==> config.mk <==
export PLATFORM = ihp-sg13g2
export DESIGN_NAME = async_upcounter_stages
export DESIGN_NICKNAME = d
export VERILOG_FILES = /design/src/rtl/async_upcounter_stages_pkg.sv /design/src/rtl/async_upcounter_stages_ripple_tff_stage.sv /design/src/rtl/async_upcounter_stages.sv
export SDC_FILE = /design/constraint.sdc
export NUM_CORES = 1
export LEC_CHECK = 0
export BUFFER_PORTS_ARGS = -buffer_cell sg13g2_buf_2
export CAP_MARGIN = 10
export CORE_AREA = 30 30 93 96
export DETAILED_ROUTE_END_ITERATION = 8
export DIE_AREA = 0 0 123 126
export SYNTH_ARGS = -nofsm -noshare
export SYNTH_HDL_FRONTEND = slang
export SYNTH_SLANG_ARGS = --single-unit
==> constraint.sdc <==
create_clock -name clk -period 0.95 [get_ports clk]
set_input_delay 0.0475 -clock clk [delete_from_list [all_inputs] [get_ports clk]]
set_output_delay 0.0475 -clock clk [all_outputs]
set_load 0.005 [all_outputs]
==> src/rtl/async_upcounter_stages_pkg.sv <==
// Shared constants for the ripple up-counter slice.
package async_upcounter_stages_pkg;
    localparam int DEFAULT_WIDTH = 4;
endpackage

==> src/rtl/async_upcounter_stages_ripple_tff_stage.sv <==
// One ripple toggle stage: a D flop fed from its own complement, with async active-high reset.
module ripple_tff_stage (
    input  logic clk_i,
    input  logic rst_i,
    input  logic en_i,
    output logic q_o,
    output logic qbar_o
);

    // Toggle on each enabled clock edge; reset forces the stage to 0.
    always_ff @(posedge clk_i or posedge rst_i) begin
        if (rst_i) begin
            q_o <= 1'b0;
        end else if (en_i) begin
            q_o <= qbar_o;
        end else begin
            q_o <= q_o;
        end
    end

    assign qbar_o = ~q_o;

endmodule

==> src/rtl/async_upcounter_stages.sv <==
// Ripple up counter with enable, flop-sourced clear, clk-domain sampled count and wrap pulse.
module async_upcounter_stages
    import async_upcounter_stages_pkg::*;
#(
    parameter int WIDTH = DEFAULT_WIDTH
) (
    input  logic             clk,
    input  logic             rst,
    input  logic             en,
    input  logic             clr,
    output logic [WIDTH-1:0] q,
    output logic [WIDTH-1:0] qbar,
    output logic [WIDTH-1:0] q_sync,
    output logic             wrap
);

    localparam logic [WIDTH-1:0] ALL_ONES = {WIDTH{1'b1}};
    localparam logic [WIDTH-1:0] ALL_ZERO = {WIDTH{1'b0}};

    logic             clr_q;
    logic             stage_rst;
    logic [WIDTH-1:0] stage_clk;
    logic [WIDTH-1:0] stage_en;
    logic [WIDTH-1:0] stage_qbar;

    // Clear comes from a flop, so OR-ing it into the async reset cannot glitch.
    assign stage_rst = rst | clr_q;

    genvar i;
    generate
        for (i = 0; i < WIDTH; i++) begin : g_stage
            if (i == 0) begin : g_first
                assign stage_clk[i] = clk;
                assign stage_en[i]  = en & ~clr_q;
            end else begin : g_rest
                // Previous stage falling edge is the rising edge of its complement.
                assign stage_clk[i] = stage_qbar[i-1];
                assign stage_en[i]  = 1'b1;
            end

            ripple_tff_stage u_stage (
                .clk_i  (stage_clk[i]),
                .rst_i  (stage_rst),
                .en_i   (stage_en[i]),
                .q_o    (q[i]),
                .qbar_o (stage_qbar[i])
            );
        end
    endgenerate

    assign qbar = stage_qbar;

    // Clear request, settled count copy and roll-over detect for synchronous consumers.
    always_ff @(posedge clk or posedge rst) begin
        if (rst) begin
            clr_q  <= 1'b0;
            q_sync <= ALL_ZERO;
            wrap   <= 1'b0;
        end else begin
            clr_q  <= clr;
            q_sync <= q;
            wrap   <= (q_sync == ALL_ONES) && (q == ALL_ZERO) && !clr_q;
        end
    end

endmodule

Yosys cells after proc, flatten, opt, wreduce, memory -nomap -nowiden
Cells that the tools add are included.

Flip-flop bits (word level): 10. Bits of input ports: 4. Output and inout port bits: 13. Word-level logic and storage cells: 19.

Equal/unequal tests: 1. Bitwise gates (word level): 7. Reductions and logical operators: 4.

Operators by type and width (count): 1-bit inverter (5); 4-bit equality test (second input constant) (1); 4-bit logical NOT (1); 1-bit logical AND (2); 1-bit AND (1); 1-bit logical NOT (1); 1-bit OR (1).

Logic depth before layout (Yosys ltp)
Gate-level depths: netlist of run 1.

Depth after elaboration: 3. Depth in mapped cells: 2.

By module
Synthesis of run 1 repeated with hierarchy kept, for this count alone.

Cells, all modules: 29. Area total of the unflattened synthesis: 667.7 µm².

Modules (own cells, without submodules): async_upcounter_stages (times used 1, cells an instance 13, area each 370.1 µm², sequential area each 293.9 µm²); ripple_tff_stage (times used 4, cells an instance 4, area each 74.4 µm², sequential area each 49.0 µm²).

==> run metrics, run 1 <==
status finished clean; Chip Width roughly 120 microns; drt first pass iters 2; commonest non-fill, non-tap cell in the layout buf_2; FF-to-FF setup slack 0.32 ns; port bufs 16; Crit path depth 2; Clk Latency, worst-skew pair 0.15 ns; Setup TNS 0 ns; Hold Vio Cnt, Final 0; max-slew violation count 0; core outline area 0.00401 sq mm; CTS Buf Count 3; pins over their fanout limit 0; # IOs 17; worst r2r src g_stage[0].u_stage.q_o$_DFFE_PP0P_; CP Capture Type register; post-synth cell types 9; Worst slew margin 0.911; layout net count 48; post-place setup slack 0.329 ns; Final min period between 0.6 and 0.7 ns; max incr delay on CP 0.20 ns; fin crit share 0.662; cell count after synthesis 30; CP arrival 0.65 ns; vias in the first global route 253; ANT cells 0; endpoints left unconstrained 12; Final setup violation count 0; total track usage 0.0131; H-tree depth 1; Fmax 1590 MHz; initial antenna violation count 0; DRC violation count after routing 0; synthesized area per cell 21.9 sq um; CTS root buffer buf_2; Max Cap Viol 0; slowest CP cell dfrbpq_1; Post-CTS Repair Setup Buffers 0; chip height about 130 microns; worst path buffer plus inverter count 0; FF+latch count, synth 10; crit path launch type register; initial core utilization 0.164; Die ar. 0.0155 sq mm; total congestion overflow 0; area of the multi-input gates just over 80 sq um; Worst Path Max Fanout 4; post-DR wirelength/cell 31.7 microns; clk_skew 0.00127 ns; share of cells above drive strength 1 0.465; CTS Hold Bufs 1; FF/Latch Area 490 sq um; CTS tree built; Clock Pin Slew Worst Setup and Hold Paths 0.04 ns; Seq/Total Area, Yosys 0.746; worst min-delay path category input port to register; CP Capture Point wrap$_DFF_PP0_; P&R area growth vs syn 20.7%; post-CTS sizing 0; Rows 17; antenna violation net count after detailed routing 0; placed insts 38; VDD IR max 1.72 mV; Yosys warnings 1; First DRT Iteration DRCs 6; Tapcells 0; Worst-Margin Slew 0.223 ns; commonest cells after routing, fill and taps aside buf_2 (19), dfrbpq_1 (10), inv_1 (6); synthesized area 657 sq um; Final WS setup 0.322 ns; Pleak 201 nW; Clock Path Buffers 2; Layout Cells excl Fill 43; Total Routed Length 1360 microns; pin count of the biggest net entering global routing 7; critical path required time 0.97 ns; crit path cell chain or4_1 -> nor4_2; cell depth of the worst flop-to-flop path 2; register pins left without a clock 3; final HPWL from detailed placement between 1000 and 1500 microns; PwrDens 927 mW/mm^2; Vias per Instance 4.88; global-route wire length before repair 1890 microns; Mapped Nets 34; critical path class register to register; DR vias 210; gpl congestion 0.507; RSZ-0062 raised after global routing false; Crit path max-delay family simple AND/OR/NAND/NOR gates; worst r2r dst wrap$_DFF_PP0_; CP startpoint g_stage[0].u_stage.q_o$_DFFE_PP0P_; FILL cells 304
==> Yosys cell counts <==
| cell type | n | area [sq um] |
|---|---|---|
| or4_1 | 1 | 14.5 |
| nor4_2 | 1 | 21.8 |
| nor2b_1 | 1 | 9.07 |
| buf_1 | 8 | 58.1 |
| xnor2_1 | 1 | 14.5 |
| dfrbpq_1 | 10 | 490 |
| inv_1 | 5 | 27.2 |
| nor2_1 | 1 | 7.26 |
| nand2_1 | 2 | 14.5 |
==> flip-flops by register name (all words and copies together) (netlist names) <==
name,flops
clr_q,1
q_sync,4
wrap,1
g_stage.u_stage.q_o,4
==> final cells by class <==
type,instances,area share
clock buffers,3,0.0343
clock inverters,1,0.00686
inverters,5,0.0343
multi-input cells,7,0.103
flip-flops and latches,10,0.618
repair buffers,17,0.204
==> worst register-to-register path, stage delays in order (launching register included) <==
cell and delay, ns:
dfrbpq_1 0.20, or4_1 0.20, nor4_2 0.11
==> kinds of logic after synthesis <==
group,share of synthesized area
simple gates,0.102
xor+xnor,0.0221
flops,0.746
buf+inv,0.130
==> where the power goes <==
group	internal [mW]	switching, mW
Combinational	0.0517	0.0455
Clock	0.0654	0.0659
Sequential	0.488	0.0184
==> metrics by stage <==
stage,util,hold WS (ns),instance area (sq um),power [mW]
floorplan,-,0.0797,657,0.553
global placement,0.186,0.141,744,0.614
detailed placement,0.186,0.141,744,0.616
CTS,0.198,0.103,793,0.751
global route,0.198,0.103,793,0.770
finish,0.198,0.107,793,0.735
==> worst min-delay path by stage <==
stage | start | to | slack, ns | depth (start not counted)
4_1_cts | en | g_stage[0].u_stage.q_o$_DFFE_PP0P_ | 0.10 | 3
5_1_grt | en | g_stage[0].u_stage.q_o$_DFFE_PP0P_ | 0.10 | 3
6_report | en | g_stage[0].u_stage.q_o$_DFFE_PP0P_ | 0.11 | 3
2_1_floorplan | clr | clr_q$_DFF_PP0_ | 0.08 | 0
3_3_place_gp | clr | clr_q$_DFF_PP0_ | 0.14 | 1
3_5_place_dp | clr | clr_q$_DFF_PP0_ | 0.14 | 1
==> layer usage <==
layer   GRT usage  wire [microns]  up-vias
Metal5          0               0        -
Metal4          0               0        0
Metal3     0.0259             743        0
Metal2     0.0266             618       94
Metal1          -               -      116
Note: power is estimated with default switching activity, not from simulation.
==> run 2, diff against run 1 <==
--- a/config.mk
+++ b/config.mk
@@ -5,6 +5,7 @@
 export SDC_FILE = /design/constraint.sdc
 export NUM_CORES = 1
 export LEC_CHECK = 0
+export ABC_AREA = 1
 export BUFFER_PORTS_ARGS = -buffer_cell sg13g2_buf_2
 export CAP_MARGIN = 10
 export CORE_AREA = 30 30 93 96
==> constraint.sdc (replaced) <==
create_clock -name clk -period 0.8 [get_ports clk]
set_input_delay 0.04 -clock clk [delete_from_list [all_inputs] [get_ports clk]]
set_output_delay 0.04 -clock clk [all_outputs]
set_load 0.005 [all_outputs]
==> run 2 against run 1 <==
- critical path depth did not move
- routed wire length fell by 1.6%
- sequential share of layout area is 2.4 points lower
- design area grew 4.1%
- die area did not move
- first-iteration DRC count increased by 67%
- clock-buffer cell count unchanged
- via count increased by 7.1%
==> run metrics, run 2 <==
CTS tree built; post-place setup slack 0.279 ns (-0.0497 ns); Clock Path Buffers 2 (unchanged); H-tree depth 1 (unchanged); Die ar. 0.0155 sq mm (unchanged); Tapcells 0 (unchanged); drt first pass iters 2 (unchanged); Synth top area share 0.718 (-0.0278); Hold Crit Depth 3 (unchanged); post-route cell area 826 sq um (+4.1%); cell depth of the worst flop-to-flop path 3 (+1); Clk Latency, worst-skew pair 0.15 ns (about the same); largest area contributor in the netlist dfrbpq_1; final HPWL from detailed placement 1180 microns (-1.7%); pins over their fanout limit 0 (unchanged); FF+latch count, synth 10 (unchanged); leading post-synthesis cells by cell area dfrbpq_1 (72%), buf_1 (8.5%), inv_1 (4.0%); FF/Latch Area 490 sq um (unchanged); crit path launch type register; register pins left without a clock 3 (unchanged); gpl congestion 0.511 (+0.77%); fin crit share 0.713; Worst slew margin 0.938 (+0.0265); commonest cells after routing, fill and taps aside buf_2 (19), dfrbpq_1 (10), inv_1 (6); vias in the first global route 262 (+3.6%); critical path class register to output port; ANT cells 0 (unchanged); Seq/Total Area, Yosys 0.718 (-0.0278); Hold Vio Cnt, Final 0 (unchanged); cell count after synthesis 34 (+13%); pin count of the biggest net entering global routing 7 (unchanged); endpoints left unconstrained 12 (unchanged); Vias per Instance 4.69 (-4.0%); placed insts 43 (+13%); port bufs 16 (unchanged); core outline area 0.00401 sq mm (unchanged); VDD IR max 1.97 mV (+14%); initial core utilization 0.170 (+0.00633); Post-CTS Repair Setup Buffers 0 (unchanged); dpl cell area 777 sq um (+4.4%); global-route wire length before repair 2050 microns (+8.8%); Final setup violation count 0 (unchanged); total track usage 0.0137 (+0.000580); Mapped Nets 38 (+12%); commonest non-fill, non-tap cell in the layout buf_2; chip height 126 microns (unchanged); post-DR wirelength/cell 27.9 microns (-12%); Layout Cells excl Fill 48 (+12%); First DRT Iteration DRCs 10 (+4); Hold EP g_stage[0].u_stage.q_o$_DFFE_PP0P_; synthesized area 682 sq um (+3.9%); share of cells above drive strength 1 0.500 (+0.0349); # IOs 17 (unchanged); Chip Width 123 microns (unchanged); CP arrival 0.53 ns (-0.12 ns); RSZ-0062 raised after global routing false; Final WS setup 0.229 ns (-0.0921 ns); DR vias 225 (+7.1%); CP Capture Type output port; Pleak 202 nW (+0.10%); CTS root buffer buf_2; Hold WS 0.0760 ns (-0.0312 ns); Final min period approximately 0.57 ns; max-slew violation count 0 (unchanged); hold_sp en; post-synth cell types 11 (+2); FILL cells 290 (-4.6%); Top Registers g_stage.u_stage.q_o x4, q_sync x4; Worst-Margin Slew 0.157 ns (-0.0666 ns); DRC violation count after routing 0 (unchanged); Yosys warnings 1 (unchanged); fin util 0.206 (+0.00814); Rows 17 (unchanged); top_reg_cell synth dfrbpq_1; worst min-delay path category input port to register; worst r2r dst wrap$_DFF_PP0_; critical path required time 0.76 ns (-0.21 ns); Clock Pin Slew Worst Setup and Hold Paths 0.04 ns (about the same); layout net count 53 (+10%); initial antenna violation count 0 (unchanged); status finished clean; CP startpoint g_stage[0].u_stage.q_o$_DFFE_PP0P_; area of the multi-input gates 99.8 sq um (+22%); worst r2r src g_stage[0].u_stage.q_o$_DFFE_PP0P_; Total Routed Length 1340 microns (-1.6%); synthesized area per cell 20.1 sq um (-8.4%); antenna violation net count after detailed routing 0 (unchanged); Worst Path Max Fanout 5 (+1); Fmax 1750 MHz; most common cell in the netlist dfrbpq_1; PwrDens 1060 mW/mm^2 (+15%); Max Cap Viol 0 (unchanged); Tot Pwr 879 uW (+20%); most common library cells after synthesis dfrbpq_1 (10), buf_1 (8), inv_1 (5); P&R area growth vs syn 21.0%; total congestion overflow 0 (unchanged); Setup TNS 0 ns (unchanged); clk_skew 0.000668 ns (-0.000600 ns); CTS Buf Count 3 (unchanged); FF-to-FF setup slack 0.28 ns (-0.04 ns)
-- run 2: cells by family (layout without fill, tap and decap cells) --
group	count (synthesis)	count (layout)	synth area share
buffers and inverters	14	28	0.136
xor gates and xnor gates	1	1	0.0213
DFF	10	10	0.718
and+or+nand+nor	9	9	0.125
-- run 2: worst max path at each step --
stage                                              end  slack (ns)  depth (start not counted)
finish                                         qbar[0]        0.23                          2
global route                                   qbar[0]        0.17                          2
CTS                                            qbar[0]        0.20                          2
detailed placement                      wrap$_DFF_PP0_        0.28                          3
global placement    g_stage[0].u_stage.q_o$_DFFE_PP0P_        0.30                          2
floorplan           g_stage[0].u_stage.q_o$_DFFE_PP0P_        0.29                          1
-- run 2: power by group --
part	switching, mW	internal, mW	total (mW)
combinational	0.0493	0.0617	0.111
clock	0.0768	0.0776	0.155
sequential	0.0332	0.580	0.613
total	0.159	0.719	0.879
-- run 2: cell type report --
cell class | instances | share of cell area
inverter | 6 | 0.0418
sequential | 10 | 0.593
clock buffer | 3 | 0.0330
timing repair buffer | 18 | 0.204
multi-input combinational | 10 | 0.121
clock inverter | 1 | 0.00659
-- run 2: repair_timing --
action,in CTS,in global routing
hold endpoints to repair,1,0
resized for setup,0,0
hold buffers,1,0
-- run 2: worst max-delay path: stages (launching register included) --
cell and delay (ns):
dfrbpq_1 0.23, inv_1 0.07, buf_2 0.08
-- run 2: per-layer routing --
metal	vias up	track usage	wire [microns]
Metal5	-	0	0
Metal4	0	0	0
Metal1	127	-	-
Metal2	98	0.0281	622
Metal3	0	0.0268	717
==> run 3, diff against run 2 <==
--- a/config.mk
+++ b/config.mk
@@ -5,7 +5,7 @@
 export SDC_FILE = /design/constraint.sdc
 export NUM_CORES = 1
 export LEC_CHECK = 0
-export ABC_AREA = 1
+export ABC_AREA = 0
 export BUFFER_PORTS_ARGS = -buffer_cell sg13g2_buf_2
 export CAP_MARGIN = 10
 export CORE_AREA = 30 30 93 96
==> run 3 against run 2 <==
- non-clock buffer count is the same
- clock-buffer cell count unchanged
- sequential share of layout area increased by 1.9 points
- sequential power fell by 2%
- via count shrank 8.0%
- clock skew barely moved
- power is 0.62% lower
- die area stayed put
- register-to-register slack got worse by 0.11 ns
- cell count shrank 8.3%
==> run metrics, run 3 (synthesis gave the netlist of run 1 again) <==
CP arrival 0.65 ns (+0.12 ns); post-place setup slack 0.179 ns (-0.0998 ns); CTS tree built; share of cells above drive strength 1 0.455 (-0.0455); max-slew violation count 0 (unchanged); endpoints left unconstrained 12 (unchanged); Tapcells 0 (unchanged); Worst slew margin 0.939 (+0.00155); global-route wire length before repair 1920 microns (-6.3%); Final min period 0.628 ns (+0.0576 ns); Max Cap Viol 0 (unchanged); Worst Path Max Fanout 4 (-1); drt first pass iters 2 (unchanged); worst min-delay path category input port to register; Fmax 1590 MHz (-9.2%); layout net count 49 (-7.5%); Metal4 wire len 0 microns (unchanged); crit path launch type register; post-DR wirelength/cell 31.1 microns (+11%); P&R area growth vs syn 21.8%; # IOs 17 (unchanged); Chip Width 123 microns (unchanged); Clock Path Buffers 2 (unchanged); initial core utilization 0.164 (-0.00633); PwrDens 1090 mW/mm^2 (+2.5%); pins over their fanout limit 0 (unchanged); NetSw 154 uW (-3.6%); H-tree depth 1 (unchanged); status finished clean; register pins left without a clock 3 (unchanged); RSZ-0062 raised after global routing false; clk_skew 0.000702 ns (+0.0000343 ns); Die ar. 0.0155 sq mm (unchanged); Internal 720 uW (about the same); commonest cells after routing, fill and taps aside buf_2 (19), dfrbpq_1 (10), inv_1 (6); Post-CTS Repair Setup Buffers 0 (unchanged); CTS Buf Count 3 (unchanged); Rows 17 (unchanged); switching share of power 0.176 (-0.00538); Setup TNS 0 ns (unchanged); Clock Pin Slew Worst Setup and Hold Paths 0.04 ns (about the same); routed length on Metal2 630 microns (+1.3%); First DRT Iteration DRCs 1 (-9); antenna violation net count after detailed routing 0 (unchanged); sequential power share 0.687 (-0.011); VDD IR max 1.77 mV (-9.8%); Final WS setup 0.172 ns (-0.0576 ns); Total Routed Length 1370 microns (+2.2%); commonest non-fill, non-tap cell in the layout buf_2; fin crit share 0.785 (+0.0721); DR vias 207 (-8.0%); combinational share of power 0.134 (+0.008); critical path class register to register; vias in the first global route 257 (-1.9%); Vias per Instance 4.70 (+0.36%); Clock power frac 0.179 (+0.003); Hold Vio Cnt, Final 0 (unchanged); Top Registers g_stage.u_stage.q_o x4, q_sync x4; Routed Metal3 length 739 microns (+3.1%); Clk Latency, worst-skew pair 0.15 ns (about the same); initial antenna violation count 0 (unchanged); ANT cells 0 (unchanged); pin count of the biggest net entering global routing 7 (unchanged); Final setup violation count 0 (unchanged); Worst-Margin Slew 0.153 ns (-0.00388 ns); CTS root buffer buf_2; DRC violation count after routing 0 (unchanged); Pleak 202 nW (+0.15%); chip height 126 microns (unchanged); critical path required time 0.82 ns (+0.06 ns); total track usage 0.0134 (-0.000322); CP Capture Type register; core outline area 0.00401 sq mm (unchanged); total congestion overflow 0 (unchanged); gpl congestion 0.507 (-0.76%); port bufs 16 (unchanged)
## run 3: repair_timing
| item | CTS | global route |
|---|---|---|
| resized for setup | 0 | 0 |
| hold buffers | 1 | 0 |
| endpoints found under the hold margin | 1 | 0 |
## run 3: per-layer routing
| layer | vias to the layer above | GRT usage | part of all wire |
|---|---|---|---|
| Metal3 | 0 | 0.0261 | 0.54 |
| Metal1 | 118 | - | - |
| Metal2 | 89 | 0.0275 | 0.46 |
| Metal5 | - | 0 | 0 |
| Metal4 | 0 | 0 | 0 |
## run 3: critical path: stages (launching register included)
cell	delay, ns
dfrbpq_1	0.19
or4_1	0.20
nor4_2	0.11
## run 3: final cells by class
cell class / instances / area (sq um)
Multi-Input combinational cell: 7 / 81.6
Clock buffer: 3 / 27.2
Timing Repair Buffer: 18 / 169
Fill cell: 296 / 3210
Sequential cell: 10 / 490
Inverter: 5 / 27.2
Clock inverter: 1 / 5.44
## run 3: metrics by stage
stage                      util  total power, mW  hold WS [ns]  area (sq um)  cells
after CTS                 0.200            0.895         0.106           800     44
after global routing      0.200            0.917         0.106           800     44
after detailed placement  0.187            0.734         0.133           751     39
after global placement    0.187            0.730         0.133           751     39
final                     0.200            0.873         0.107           800     44
after floorplan               -            0.657        0.0722           657     30
## run 3: path summary, 6_finish.rpt
path,from,to,depth (start not counted),slack [ns]
max reg2reg,g_stage[0].u_stage.q_o$_DFFE_PP0P_,wrap$_DFF_PP0_,2,0.17
max in group asynchronous,clr_q$_DFF_PP0_,g_stage[0].u_stage.q_o$_DFFE_PP0P_,1,0.35
min reg2reg,g_stage[0].u_stage.q_o$_DFFE_PP0P_,q_sync[0]$_DFF_PP0_,0,0.23
min in group asynchronous,rst,g_stage[0].u_stage.q_o$_DFFE_PP0P_,2,0.17
min,en,g_stage[0].u_stage.q_o$_DFFE_PP0P_,3,0.11
max,g_stage[0].u_stage.q_o$_DFFE_PP0P_,wrap$_DFF_PP0_,2,0.17
## run 3: power groups by stage
| stage | Sequential, mW | Clock, mW | Combinational (mW) |
|---|---|---|---|
| final | 0.600 | 0.156 | 0.117 |
| after global routing | 0.603 | 0.178 | 0.136 |
| after CTS | 0.601 | 0.163 | 0.131 |
| after detailed placement | 0.607 | 0 | 0.127 |
| after floorplan | 0.604 | 0 | 0.0521 |
| after global placement | 0.605 | 0 | 0.125 |
